### src/rtl/magnitude_moving_avg.sv
// Sliding-window mean of the magnitude stream: a zero-preloaded delay line plus
// a running sum that adds each new sample and subtracts the one it overwrites.
//
// state | meaning
// CLEAR | zero the delay line one entry per cycle, busy=1, inputs dropped
// RUN   | accept strobed samples, update running sum, emit window mean
module magnitude_moving_avg #(
    parameter int DATA_IN_BITS  = 17,
    parameter int LOG2_WINDOW   = 4,
    parameter int DATA_OUT_BITS = DATA_IN_BITS
) (
    input  logic                     clk,
    input  logic                     rst,
    input  logic                     data_in_ready,
    input  logic [DATA_IN_BITS-1:0]  data_in,
    output logic                     data_out_ready,
    output logic [DATA_OUT_BITS-1:0] data_out,
    output logic                     busy
);

    localparam int DEPTH = 1 << LOG2_WINDOW;
    localparam int SUM_W = DATA_IN_BITS + LOG2_WINDOW;

    typedef enum logic {ST_CLEAR = 1'b0, ST_RUN = 1'b1} state_t;

    state_t                   state_q, state_d;
    logic [LOG2_WINDOW-1:0]   wr_ptr_q, wr_ptr_d;
    logic [SUM_W-1:0]         sum_q, sum_d, sum_next;
    logic [DATA_OUT_BITS-1:0] data_out_q, data_out_d;
    logic                     data_out_ready_q, data_out_ready_d;

    logic [DATA_IN_BITS-1:0]  mem [DEPTH];
    logic                     mem_we;
    logic [DATA_IN_BITS-1:0]  mem_wdata;
    logic [DATA_IN_BITS-1:0]  old_sample;
    logic                     accept;

    assign old_sample = mem[wr_ptr_q];
    assign accept     = (state_q == ST_RUN) && data_in_ready;
    // sum always covers old_sample, so the subtraction cannot go negative
    assign sum_next   = sum_q + SUM_W'(data_in) - SUM_W'(old_sample);

    always_ff @(posedge clk or negedge rst) begin
        if (!rst) begin
            state_q          <= ST_CLEAR;
            wr_ptr_q         <= '0;
            sum_q            <= '0;
            data_out_q       <= '0;
            data_out_ready_q <= 1'b0;
        end else begin
            state_q          <= state_d;
            wr_ptr_q         <= wr_ptr_d;
            sum_q            <= sum_d;
            data_out_q       <= data_out_d;
            data_out_ready_q <= data_out_ready_d;
        end
    end

    always_ff @(posedge clk) begin
        if (mem_we) begin
            mem[wr_ptr_q] <= mem_wdata;
        end
    end

    always_comb begin
        state_d = state_q;
        if ((state_q == ST_CLEAR) && (wr_ptr_q == LOG2_WINDOW'(DEPTH - 1))) begin
            state_d = ST_RUN;
        end
    end

    always_comb begin
        wr_ptr_d         = wr_ptr_q;
        sum_d            = sum_q;
        data_out_d       = data_out_q;
        data_out_ready_d = 1'b0;
        mem_we           = 1'b0;
        mem_wdata        = data_in;
        case (state_q)
            ST_CLEAR: begin
                mem_we    = 1'b1;
                mem_wdata = '0;
                wr_ptr_d  = wr_ptr_q + LOG2_WINDOW'(1);
                sum_d     = '0;
            end
            ST_RUN: begin
                if (accept) begin
                    mem_we           = 1'b1;
                    wr_ptr_d         = wr_ptr_q + LOG2_WINDOW'(1);
                    sum_d            = sum_next;
                    data_out_d       = DATA_OUT_BITS'(sum_next[SUM_W-1:LOG2_WINDOW]);
                    data_out_ready_d = 1'b1;
                end
            end
            default: begin
                wr_ptr_d = wr_ptr_q;
            end
        endcase
    end

    always_comb begin
        busy           = (state_q == ST_CLEAR);
        data_out       = data_out_q;
        data_out_ready = data_out_ready_q;
    end

endmodule

### config.mk
export PLATFORM = asap7
export DESIGN_NAME = magnitude_moving_avg
export DESIGN_NICKNAME = d
export VERILOG_FILES = /design/src/rtl/magnitude_moving_avg.sv
export SDC_FILE = /design/constraint.sdc
export NUM_CORES = 1
export LEC_CHECK = 0
export BUFFER_PORTS_ARGS = -buffer_cell BUFx2_ASAP7_75t_R
export CAP_MARGIN = 20
export CORE_ASPECT_RATIO = 0.9
export CORE_MARGIN = 3
export CORE_UTILIZATION = 68
export CORNER = WC
export DETAILED_ROUTE_END_ITERATION = 12
export PLACE_DENSITY = 0.95
export SYNTH_ARGS = -nofsm -noshare
export SYNTH_HDL_FRONTEND = slang
export SYNTH_SLANG_ARGS = --single-unit
### constraint.sdc
# times in ps, capacitances in fF
create_clock -name clk -period 2680 [get_ports clk]
set_input_delay 536 -clock clk [delete_from_list [all_inputs] [get_ports clk]]
set_output_delay 536 -clock clk [all_outputs]
set_load 0.5 [all_outputs]
Word level (Yosys, flattened, before mapping)

Memories as Yosys holds them, arrays and structs flattened.
Index checks and enable logic that the tools add are counted.

Register bits: 44
Memory bits (writable): 272
Bits of input ports: 20
Output and inout bits: 19
Logic and storage cells: 25
Memories kept: 1

Add/sub/neg operators: 3
Equal/unequal tests: 2
Multiplexer cells: 10
Bitwise logic cells: 1
Reductions and logical operators: 3

Memory list:

| memory | depth | width | read ports | clocked after Yosys merged registers in | write ports | line | RTL |
|---|---|---|---|---|---|---|---|
| mem    | 16    | 17    | 1          | 0                                       | 1           | 32   | `logic [DATA_IN_BITS-1:0] mem [DEPTH];` |

Operators with widths:

| kind                | number |
|---|---|
| $pmux 21 s2         | 1 |
| $add 21x17->21      | 1 |
| $mux 21             | 1 |
| $sub 21x17->21      | 1 |
| $mux 17             | 1 |
| $pmux 4 s2          | 1 |
| $add 4x1->4 const B | 1 |
| $eq 4x4->1 const B  | 1 |
| $mux 1              | 4 |
| $mux 4              | 1 |
| $logic_and 1x1->1   | 2 |
| $ne 2x1->1 const B  | 1 |
| $pmux 1 s2          | 1 |
| $reduce_and 2->1    | 1 |
| $not 1->1           | 1 |

Longest topological paths before layout

Gate-level depths: netlist (run 1).

Depth after elaboration: 5
Mapped depth: 20
Depth with buffers taken out: 16

Worst setup path before layout (run 1)

Ideal clock, no wire load.

Path type: input -> register
Start point: in data_in[1]
End point: reg data_out_q[15], in the netlist data_out[15]
Setup time: 12.9 ps
Data arrival time: 1093.4 ps
Data required time: 2667.1 ps
Setup slack: 1573.7 ps
Stages on the path: 12
Buffers on the path: 0
Cells stage by stage: INVx1 FAx1 INVx1 FAx1 FAx1 INVx1 MAJx2 OA211x2 OA211x2 OR4x1 OA21x2 OR3x1

Cells in the longest elaborated chain, start to end: 2

Ends and longest elaborated chain:

| item                   | line | RTL |
|---|---|---|
| start: declaration     | 15   | `input logic [DATA_IN_BITS-1:0] data_in,` |
| $add 21x17->21         | 41   | `assign sum_next = sum_q + SUM_W'(data_in) - SUM_W'(old_sample);` |
| $sub 21x17->21         | 41   |  |
| end signal: assignment | 54   | `data_out_q <= data_out_d;` |
| end: declaration       | 29   | `logic [DATA_OUT_BITS-1:0] data_out_q, data_out_d;` |

Every way passes these cells.
A chain may end at the register's enable or synchronous reset.

Final worst setup path (run 1)

Start point: reg wr_ptr_q[0]
End point: reg data_out_q[15], in the netlist data_out[15]

Cells in the longest elaborated chain, start to end: 2

Ends and longest elaborated chain:

| item                     | line | RTL |
|---|---|---|
| start: declaration       | 27   | `logic [LOG2_WINDOW-1:0] wr_ptr_q, wr_ptr_d;` |
| start signal: assignment | 52   | `wr_ptr_q <= wr_ptr_d;` |
| $mem_v2 16x17            | n/a  |  |
| $sub 21x17->21           | 41   |  |

Every way passes these cells.

==> results.ini, run 1 <==
[synth]
synth_top_area_share_pct = 34.0
ys_ff_latch = 316
synthTopCellsByCount = AO21x1, NOR2x1, DFFHQNx1, INVx1, BUFx2
synth.cell_area_um2 = 233
ys.flop_type = DFFHQNx1
yosysTopAreaCell = DFFHQNx1
async_flop_share_pct = 13.9
synthDistinctLibCells = 40
avgSynthCellArea_um2 = 0.127
yosysSeqAreaShare_pct = 41.1
synthTopCellsByArea = DFFHQNx1, AO21x1, NOR2x1, DFFASRHQNx1, OA211x2
synth_cells = 1832
yosysMostFrequentCell = AO21x1
yosysWarnings = 1

[placed_design]
post-place-ws_ps = 1489
portBuffers = 38
dp_hpwl_um = 3110
gp_congestion = 0.617

[worst_setup_path]
crit_family = buffers and inverters
cp_max_fo = 106
r2r_start = wr_ptr_q[0]
cp_num_buf_inv = 4
critPathRequiredTime_ps = 2806
worstRegToRegCells = 18
cpMaxStageDelayCell = BUFx6f
cpPeakStageDelay_ps = 129
path_cells = BUFx6f > BUFx6f > NAND2x1 > OA211x2 > OR3x1 > AND3x1 > AO21x1 > FAx1 > INVx1 > FAx1 > FAx1 > INVx1 > MAJx2 > OA211x2 > OA211x2 > OR4x1 > OA21x2 > OR3x1
worstReg2RegEnd = data_out[15]
endpoint_kind = flop
crit_type = reg2reg
r2r_setup_slack_ps = 1425
critical_path_arrival_ps = 1381
critPathLaunchType = flop

[layout]
n_antenna_cell = 0
area_delta_synth_final_pct = 3.95
drive_above_1_share_pct = 24.5
nets = 1875

[floorplanning]
core_um2 = 337
rows = 64
start_util_pct = 69.3
fp.dieH_um = 23.6
die_w_um = 25.5
dieArea_um2 = 602
ioPinCount = 39

[sta]
min_period_over_period_pct = 46.8
finalSetupTns_ps = 0
min_period_ps = 1255
hold_viol = 0
setup_viol = 0
clock_skew_ps = 13.2
layout_setup_ws_ps = 1425
whs_ps = 83.7
maxSlewViolCount = 0
tightestPinTransition_ps = 289
rsz0062_at_grt = false
fmax_ghz = 0.797
slew_headroom_pct = 9.59

[clock_tree]
post-cts-setup-buffers = 0
h-tree-depth = 2
cts-root-buf = BUFx4
clock-sinks = 316
cts-buffers-inserted = 38
clkTransAtPathRegs_ps = 26
postCtsHoldBufs = 0
clk_latency_ps = 143
cts.repair.resized = 0
cts_tree = built
cts.path.max_buffers = 3

[detailed_routing]
dr.pass1.iters = 4
drc = 0
drtIter0Drc = 538
post_drt_wl_per_cell_um = 2.42
ant_nets = 0
viasPerCell = 8.01
via_count = 16000
routed_wl_um = 4830

[hold_path]
min_path_type = reg2reg
hold_path_depth = 1
worstHoldEndpoint = data_out[4]
worstHoldStart = data_out[4]

[flow_run]
max-cap-violations = 0

[grt]
overflow = 0
grt_pass1_wl_um = 7520
grt_start_max_net_pins = 107
grt_pass1_vias = 14500
track_usage_pct = 9.39

[status]
status = complete, no violations

-- cell usage in the layout, fill, tap and decap left out, drive strengths merged --
cell,synthesis,final
DFFASRHQN,44,44
NAND3,1,1
XNOR2,17,17
NOR2,285,285
OA211,100,100
TIEHI,1,44
MAJ,12,12
AOI211,2,2
XOR2,16,16
OR3,39,39
AND5,1,1
OA222,1,1
OR2,15,15
AO221,2,2
FA,18,18
NOR3,4,4
AO32,4,4
BUF,145,134
INV,141,142
DFFHQN,272,272
OA21,70,70
AO21,347,347
OR4,12,12
OAI21,23,23
AOI21,14,14
OA221,2,2
AND3,34,34
AND2,80,80
NAND2,105,105
AO31,1,1
OAI22,10,10
AND4,9,9
OA22,5,5
-- cell families after synthesis --
kind of cell / after synthesis / share of synthesized area [%]
XOR/XNOR: 33 / 2.27
flip-flops: 316 / 41.1
other: 1 / 0.0187
adder cells (fa/ha/maj): 30 / 2.25
AO/OA/AOI/OAI: 581 / 24.7
AND/OR/NAND/NOR: 585 / 22.2
buffers and inverters: 286 / 7.39
-- how the worst max path moves through the flow --
stage | from | endpoint | cells past startpoint
after global routing | wr_ptr_q[0] | data_out[15] | 15
after global placement | wr_ptr_q[0] | data_out[15] | 15
after floorplan | data_in[1] | data_out[15] | 12
final | wr_ptr_q[0] | data_out[15] | 18
after detailed placement | wr_ptr_q[0] | data_out[15] | 15
after CTS | wr_ptr_q[0] | data_out[15] | 15
-- metrics by stage --
stage / area (um^2) / cells / util, %
2_1_floorplan: 235 / 1875 / -
3_3_place_gp: 233 / 1925 / 69.2
3_5_place_dp: 233 / 1925 / 69.2
4_1_cts: 243 / 1993 / 72.0
5_1_grt: 243 / 1993 / 72.0
6_report: 243 / 1993 / 72.0
-- sequential cells by signal, summed over array words and instances (netlist names) --
register / count
data_out: 17
data_out_ready: 1
mem: 272
state_q: 1
sum_q: 21
wr_ptr_q: 4
-- final cells by class --
type | instances | area, um^2
tap | 128 | 3.73
clock inverter | 1 | 0.0437
tie | 44 | 1.92
timing repair buffer | 67 | 5.04
fill | 1469 | 94.2
sequential | 316 | 96.0
multi-input combinational | 1229 | 120
inverter | 141 | 6.21
clock buffer | 67 | 9.56
-- layer usage --
layer | part of all wire [%] | vias to the layer above | global-route usage (%) | wire (um)
M1 | - | 6019 | - | -
M2 | 34 | 8480 | 22.8 | 1660
M3 | 48 | 1359 | 19.0 | 2310
M4 | 16 | 107 | 2.11 | 759
M5 | 2.1 | 2 | 1.50 | 101
M6 | 0 | 0 | 0 | 0
M7 | 0 | - | 0 | 0
Power of run 1 is left out: the tool's default activity adds up to more than one toggle a clock period on the data nets, which glitch-free logic cannot reach.
==> run 2, diff against run 1 <==
--- a/config.mk
+++ b/config.mk
@@ -5,14 +5,15 @@
 export SDC_FILE = /design/constraint.sdc
 export NUM_CORES = 1
 export LEC_CHECK = 0
+export ABC_AREA = 1
 export BUFFER_PORTS_ARGS = -buffer_cell BUFx2_ASAP7_75t_R
 export CAP_MARGIN = 20
 export CORE_ASPECT_RATIO = 0.9
 export CORE_MARGIN = 3
-export CORE_UTILIZATION = 68
+export CORE_UTILIZATION = 57
 export CORNER = WC
 export DETAILED_ROUTE_END_ITERATION = 12
-export PLACE_DENSITY = 0.95
+export PLACE_DENSITY = 0.88
 export SYNTH_ARGS = -nofsm -noshare
 export SYNTH_HDL_FRONTEND = slang
 export SYNTH_SLANG_ARGS = --single-unit
==> constraint.sdc (replaced) <==
# times in ps, capacitances in fF
create_clock -name clk -period 1030 [get_ports clk]
set_input_delay 206 -clock clk [delete_from_list [all_inputs] [get_ports clk]]
set_output_delay 206 -clock clk [all_outputs]
set_load 0.5 [all_outputs]
==> run 2 against run 1 <==
Net effect:
- synthesized area down 0.51%
- cell count fell by 2.3%
- synthesized cell count down 4.2%
- critical path type unchanged
- register-to-register slack worse by 1400 ps
- sequential share of layout area down 0.11 points
- via count is 5.3% higher
- wire length increased by 16%
==> results.ini, run 2 <==
[worst_setup_path]
cp_num_buf_inv = 4
critPathRequiredTime_ps = 1143
r2r_setup_slack_ps = 37
cpPeakStageDelay_ps = 142
endpoint_kind = flop
crit_family = adder cells
cpMaxStageDelayCell = DFFASRHQNx1
r2r_start = wr_ptr_q[0]
worstReg2RegEnd = data_out[5]
critPathLaunchType = flop
cp_max_fo = 29
crit_type = reg2reg
path_cells = INVx3 > NAND2x2 > INVx5 > AO221x1 > AOI22x1 > NAND2x1 > FAx1 > INVx1 > FAx1 > FAx1 > AOI21x1 > AOI21x1 > INVx1 > NAND2x1 > NAND2x1 > XOR2x1 > NOR2x1 > AO21x1
worstRegToRegCells = 18
critical_path_arrival_ps = 1106

[floorplanning]
ioPinCount = 39
die_w_um = 27.3
core_um2 = 401
rows = 70
fp.dieH_um = 25.1
dieArea_um2 = 686
start_util_pct = 57.9

[hold_path]
min_path_type = in2async

[detailed_routing]
drtIter0Drc = 469
post_drt_wl_per_cell_um = 2.87
wl_m2_um = 1750
wl_m4_um = 948
viasPerCell = 8.63
via_count = 16800
ant_nets = 0
wl_m3_um = 2680
drc = 0
dr.pass1.iters = 4
routed_wl_um = 5600

[sta]
min_period_ps = 993
slew_headroom_pct = 5.45
clock_skew_ps = 11.4
maxSlewViolCount = 0
fmax_ghz = 1.01
tightestPinTransition_ps = 303
finalSetupTns_ps = 0
min_period_over_period_pct = 96.4
hold_viol = 0
rsz0062_at_grt = false
setup_viol = 0

[synth]
yosysMostFrequentCell = DFFHQNx1
synthTopCellsByArea = DFFHQNx1, OAI21x1, OR3x1, DFFASRHQNx1, AO21x1
ys.flop_type = DFFHQNx1
async_flop_share_pct = 13.9
yosysSeqAreaShare_pct = 41.3
yosysTopAreaCell = DFFHQNx1
synth_cells = 1755
ys_ff_latch = 316
synth_top_area_share_pct = 34.2
synthTopCellsByCount = DFFHQNx1, OAI21x1, OR3x1, INVx1, AO21x1
avgSynthCellArea_um2 = 0.132
synth.cell_area_um2 = 232
yosysWarnings = 1
synthDistinctLibCells = 43

[layout]
fill_cells = 1867
multi_input_area_um2 = 115
nets = 1820
layout.cells.most_common = DFFHQNx1
final_cell_mix = DFFHQNx1, OAI21x1, OR3x1, INVx1, AO21x1
largest_reg_flops = 272
area_delta_synth_final_pct = 4.77
largest_register = mem
drive_above_1_share_pct = 14.5
n_antenna_cell = 0
fin_cells = 1948
design_area_um2 = 243
regArea_um2 = 96.0

[grt]
grt_pass1_wl_um = 8360
grt_pass1_vias = 15000
track_usage_pct = 9.48
overflow = 0
grt_start_max_net_pins = 126

[clock_tree]
postCtsHoldBufs = 0
cts-buffers-inserted = 39
cts.path.max_buffers = 3
cts-root-buf = BUFx4
clk_latency_ps = 151
clkTransAtPathRegs_ps = 24
h-tree-depth = 2
clock-sinks = 316
cts_tree = built

[placed_design]
gp_congestion = 0.601
portBuffers = 38
placed_cell_area_um2 = 233
place_inst = 1877
dp_hpwl_um = 3740

[status]
status = complete, no violations

[flow_run]
max-cap-violations = 0

## run 2: cell count changes in the layout (fill, tap and decap cells not counted), sizes merged, moves of 84 or more
cell,change
OAI21,+194
AO21,-208
NOR2,-235
INV,+87
OR3,+168
AND3,+84
OA211,-93
## run 2: per-layer routing
metal	share of wire (%)	vias up	track usage (%)
M7	0	-	0
M6	0.018	0	0
M5	3.8	4	2.35
M4	17	189	3.24
M3	48	1593	18.8
M2	31	9042	21.7
M1	-	5982	-
## run 2: through the flow
| step | hold slack (ps) | worst slack, ps | util [%] |
|---|---|---|---|
| 3_3_place_gp | 74.4 | 49.7 | 58.0 |
| 4_1_cts | 68.9 | 22.4 | 60.4 |
| 2_1_floorplan | 72.7 | 107 | - |
| 6_report | 70.8 | 37.4 | 60.7 |
| 3_5_place_dp | 75.4 | 33.7 | 58.0 |
| 5_1_grt | 62.0 | 2.46 | 60.7 |
## run 2: worst max path at each step
stage                     cells past startpoint         from  slack [ps]     endpoint
after CTS                                    18  wr_ptr_q[0]          22  data_out[5]
after detailed placement                     18  wr_ptr_q[0]          34  data_out[5]
after global routing                         18  wr_ptr_q[0]           2  data_out[5]
after floorplan                              20  wr_ptr_q[1]         107  data_out[5]
after global placement                       18  wr_ptr_q[0]          50  data_out[5]
final                                        18  wr_ptr_q[0]          37  data_out[5]
## run 2: cell type report
type,instances,share of cell area [%]
Clock inverter,1,0.0300
Tap cell,140,1.68
Inverter,228,4.33
Clock buffer,66,3.90
Timing Repair Buffer,72,2.54
Multi-Input combinational cell,1081,47.3
Tie cell,44,0.791
Sequential cell,316,39.5
## run 2: cell families after synthesis
family                     Yosys count  synth area share (%)
AOI/OAI and AO/OA                  522                  25.9
other                                1                0.0188
DFF                                316                  41.3
xor gates and xnor gates            25                  1.73
buffers and inverters              357                  9.12
and+or+nand+nor                    514                  20.2
adders and majority gates           20                  1.70
## run 2: repair_timing
| item | CTS | global route |
|---|---|---|
| setup endpoints to repair | 0 | 13 |
| gates resized for setup | 0 | 3 |
| setup buffers | 0 | 2 |
Power of run 2 is left out for the same reason.
==> run 3, diff against run 2 <==
--- a/config.mk
+++ b/config.mk
@@ -13,7 +13,7 @@
 export CORE_UTILIZATION = 57
 export CORNER = WC
 export DETAILED_ROUTE_END_ITERATION = 12
-export PLACE_DENSITY = 0.88
+export PLACE_DENSITY = 0.76
 export SYNTH_ARGS = -nofsm -noshare
 export SYNTH_HDL_FRONTEND = slang
 export SYNTH_SLANG_ARGS = --single-unit
==> run 3 against run 2 <==
Net effect:
- count of clock-buffer cells in the layout down 3
- flip-flop and latch count unchanged
- largest cell class unchanged
- setup slack worse by 5.3 ps
- cell count up 0.36%
- critical path depth down 1
==> results.ini, run 3 (synthesized netlist as in run 2, its figures left out) <==
[worst_setup_path]
endpoint_kind = flop
worstRegToRegCells = 17
critPathLaunchType = flop
cp_max_fo = 17
crit_type = reg2reg
path_common_cell = NAND2x1
cpPeakStageDelay_ps = 133
critPathRequiredTime_ps = 1142
critical_path_arrival_ps = 1110
path_cells = NAND2x1 > BUFx5 > OAI22x1 > AO221x1 > AOI22x1 > NAND2x1 > FAx1 > BUFx3 > FAx1 > AOI21x1 > AOI21x1 > INVx1 > NAND2x1 > NAND2x1 > XOR2x1 > NOR2x1 > AO21x1
cpMaxStageDelayCell = DFFASRHQNx1

[layout]
largest_reg_flops = 272
regArea_um2 = 96.0
layout.cells.most_common = DFFHQNx1
drive_above_1_share_pct = 14.7
n_antenna_cell = 0
largest_register = mem
area_delta_synth_final_pct = 4.73
fill_cells = 2036
nets = 1826
final_cell_mix = DFFHQNx1, OAI21x1, OR3x1, INVx1, AO21x1
multi_input_area_um2 = 115

[sta]
tightestPinTransition_ps = 297
setup_viol = 0
finalSetupTns_ps = 0
clock_skew_ps = 11.7
slew_headroom_pct = 7.18
rsz0062_at_grt = false
min_period_ps = 998
min_period_over_period_pct = 96.9
hold_viol = 0
fmax_ghz = 1.00
maxSlewViolCount = 0

[floorplanning]
ioPinCount = 39
rows = 70
fp.dieH_um = 25.1
start_util_pct = 57.9
core_um2 = 401
dieArea_um2 = 686
die_w_um = 27.3

[grt]
track_usage_pct = 9.93
overflow = 0
grt_pass1_wl_um = 8620
grt_pass1_vias = 14700
grt_start_max_net_pins = 93

[status]
status = complete, no violations

[detailed_routing]
post_drt_wl_per_cell_um = 3.00
wl_m3_um = 2810
viasPerCell = 8.56
wl_m4_um = 844
wl_m2_um = 2060
via_count = 16700
ant_nets = 0
dr.pass1.iters = 4
drc = 0
routed_wl_um = 5860
drtIter0Drc = 392

[clock_tree]
post-cts-setup-buffers = 0
h-tree-depth = 2
clock-sinks = 316
cts.repair.resized = 0
clk_latency_ps = 147
cts-buffers-inserted = 39
clkTransAtPathRegs_ps = 24
cts-root-buf = BUFx4
cts_tree = built
cts.path.max_buffers = 3
postCtsHoldBufs = 0

[placed_design]
dp_hpwl_um = 3820
gp_congestion = 0.575
portBuffers = 38

[flow_run]
max-cap-violations = 0

[hold_path]
hold_path_depth = 1
min_path_type = reg2reg

## run 3: cell count changes in the layout (fill, tap and decap cells not counted), sizes merged
cell / before / now
BUF: 138 / 141
INV: 229 / 233
## run 3: worst max-delay path: cells and delay by family (launching register included)
kind                     cells  cell delay [ps]
flip-flops                   1              133
XOR/XNOR                     1               46
AND/OR/NAND/NOR              5              229
adder cells (fa/ha/maj)      2              173
AO/OA/AOI/OAI                6              203
buffers and inverters        3              171
## run 3: per-layer routing
metal / track usage (%) / vias to the layer above
M1: - / 5997
M2: 23.7 / 9231
M3: 19.6 / 1363
M4: 3.02 / 143
M5: 1.84 / 2
M6: 0 / 0
M7: 0 / -
## run 3: worst paths after layout
| path | start | end | slack, ps |
|---|---|---|---|
| min in group asynchronous | rst | sum_q[16] | 80 |
| max in group asynchronous | rst | data_out[1] | 782 |
| worst min-delay path | mem[2][14] | mem[2][14] | 76 |
| worst min register to register | mem[2][14] | mem[2][14] | 76 |
| worst max-delay path | wr_ptr_q[0] | data_out[5] | 32 |
| worst max register to register | wr_ptr_q[0] | data_out[5] | 32 |
## run 3: final cells by class
cell class | count | area share (%)
multi-input cells | 1081 | 47.3
tie cells | 44 | 0.791
repair buffers | 78 | 2.50
flip-flops and latches | 316 | 39.5
clock inverters | 5 | 0.126
inverters | 228 | 4.32
clock buffers | 63 | 3.82
well taps | 140 | 1.68
## run 3: stage by stage
step,util (%),setup WS [ps],instances,cell area (um^2),hold slack (ps)
after floorplan,-,107,1798,234,72.7
after global placement,58.2,37.2,1884,233,74.6
after detailed placement,58.2,24.7,1884,233,75.8
after CTS,60.6,18.3,1952,243,74.6
after global routing,60.6,5.14,1955,243,70.6
final,60.6,32.1,1955,243,75.9
Power of run 3 is left out for the same reason.
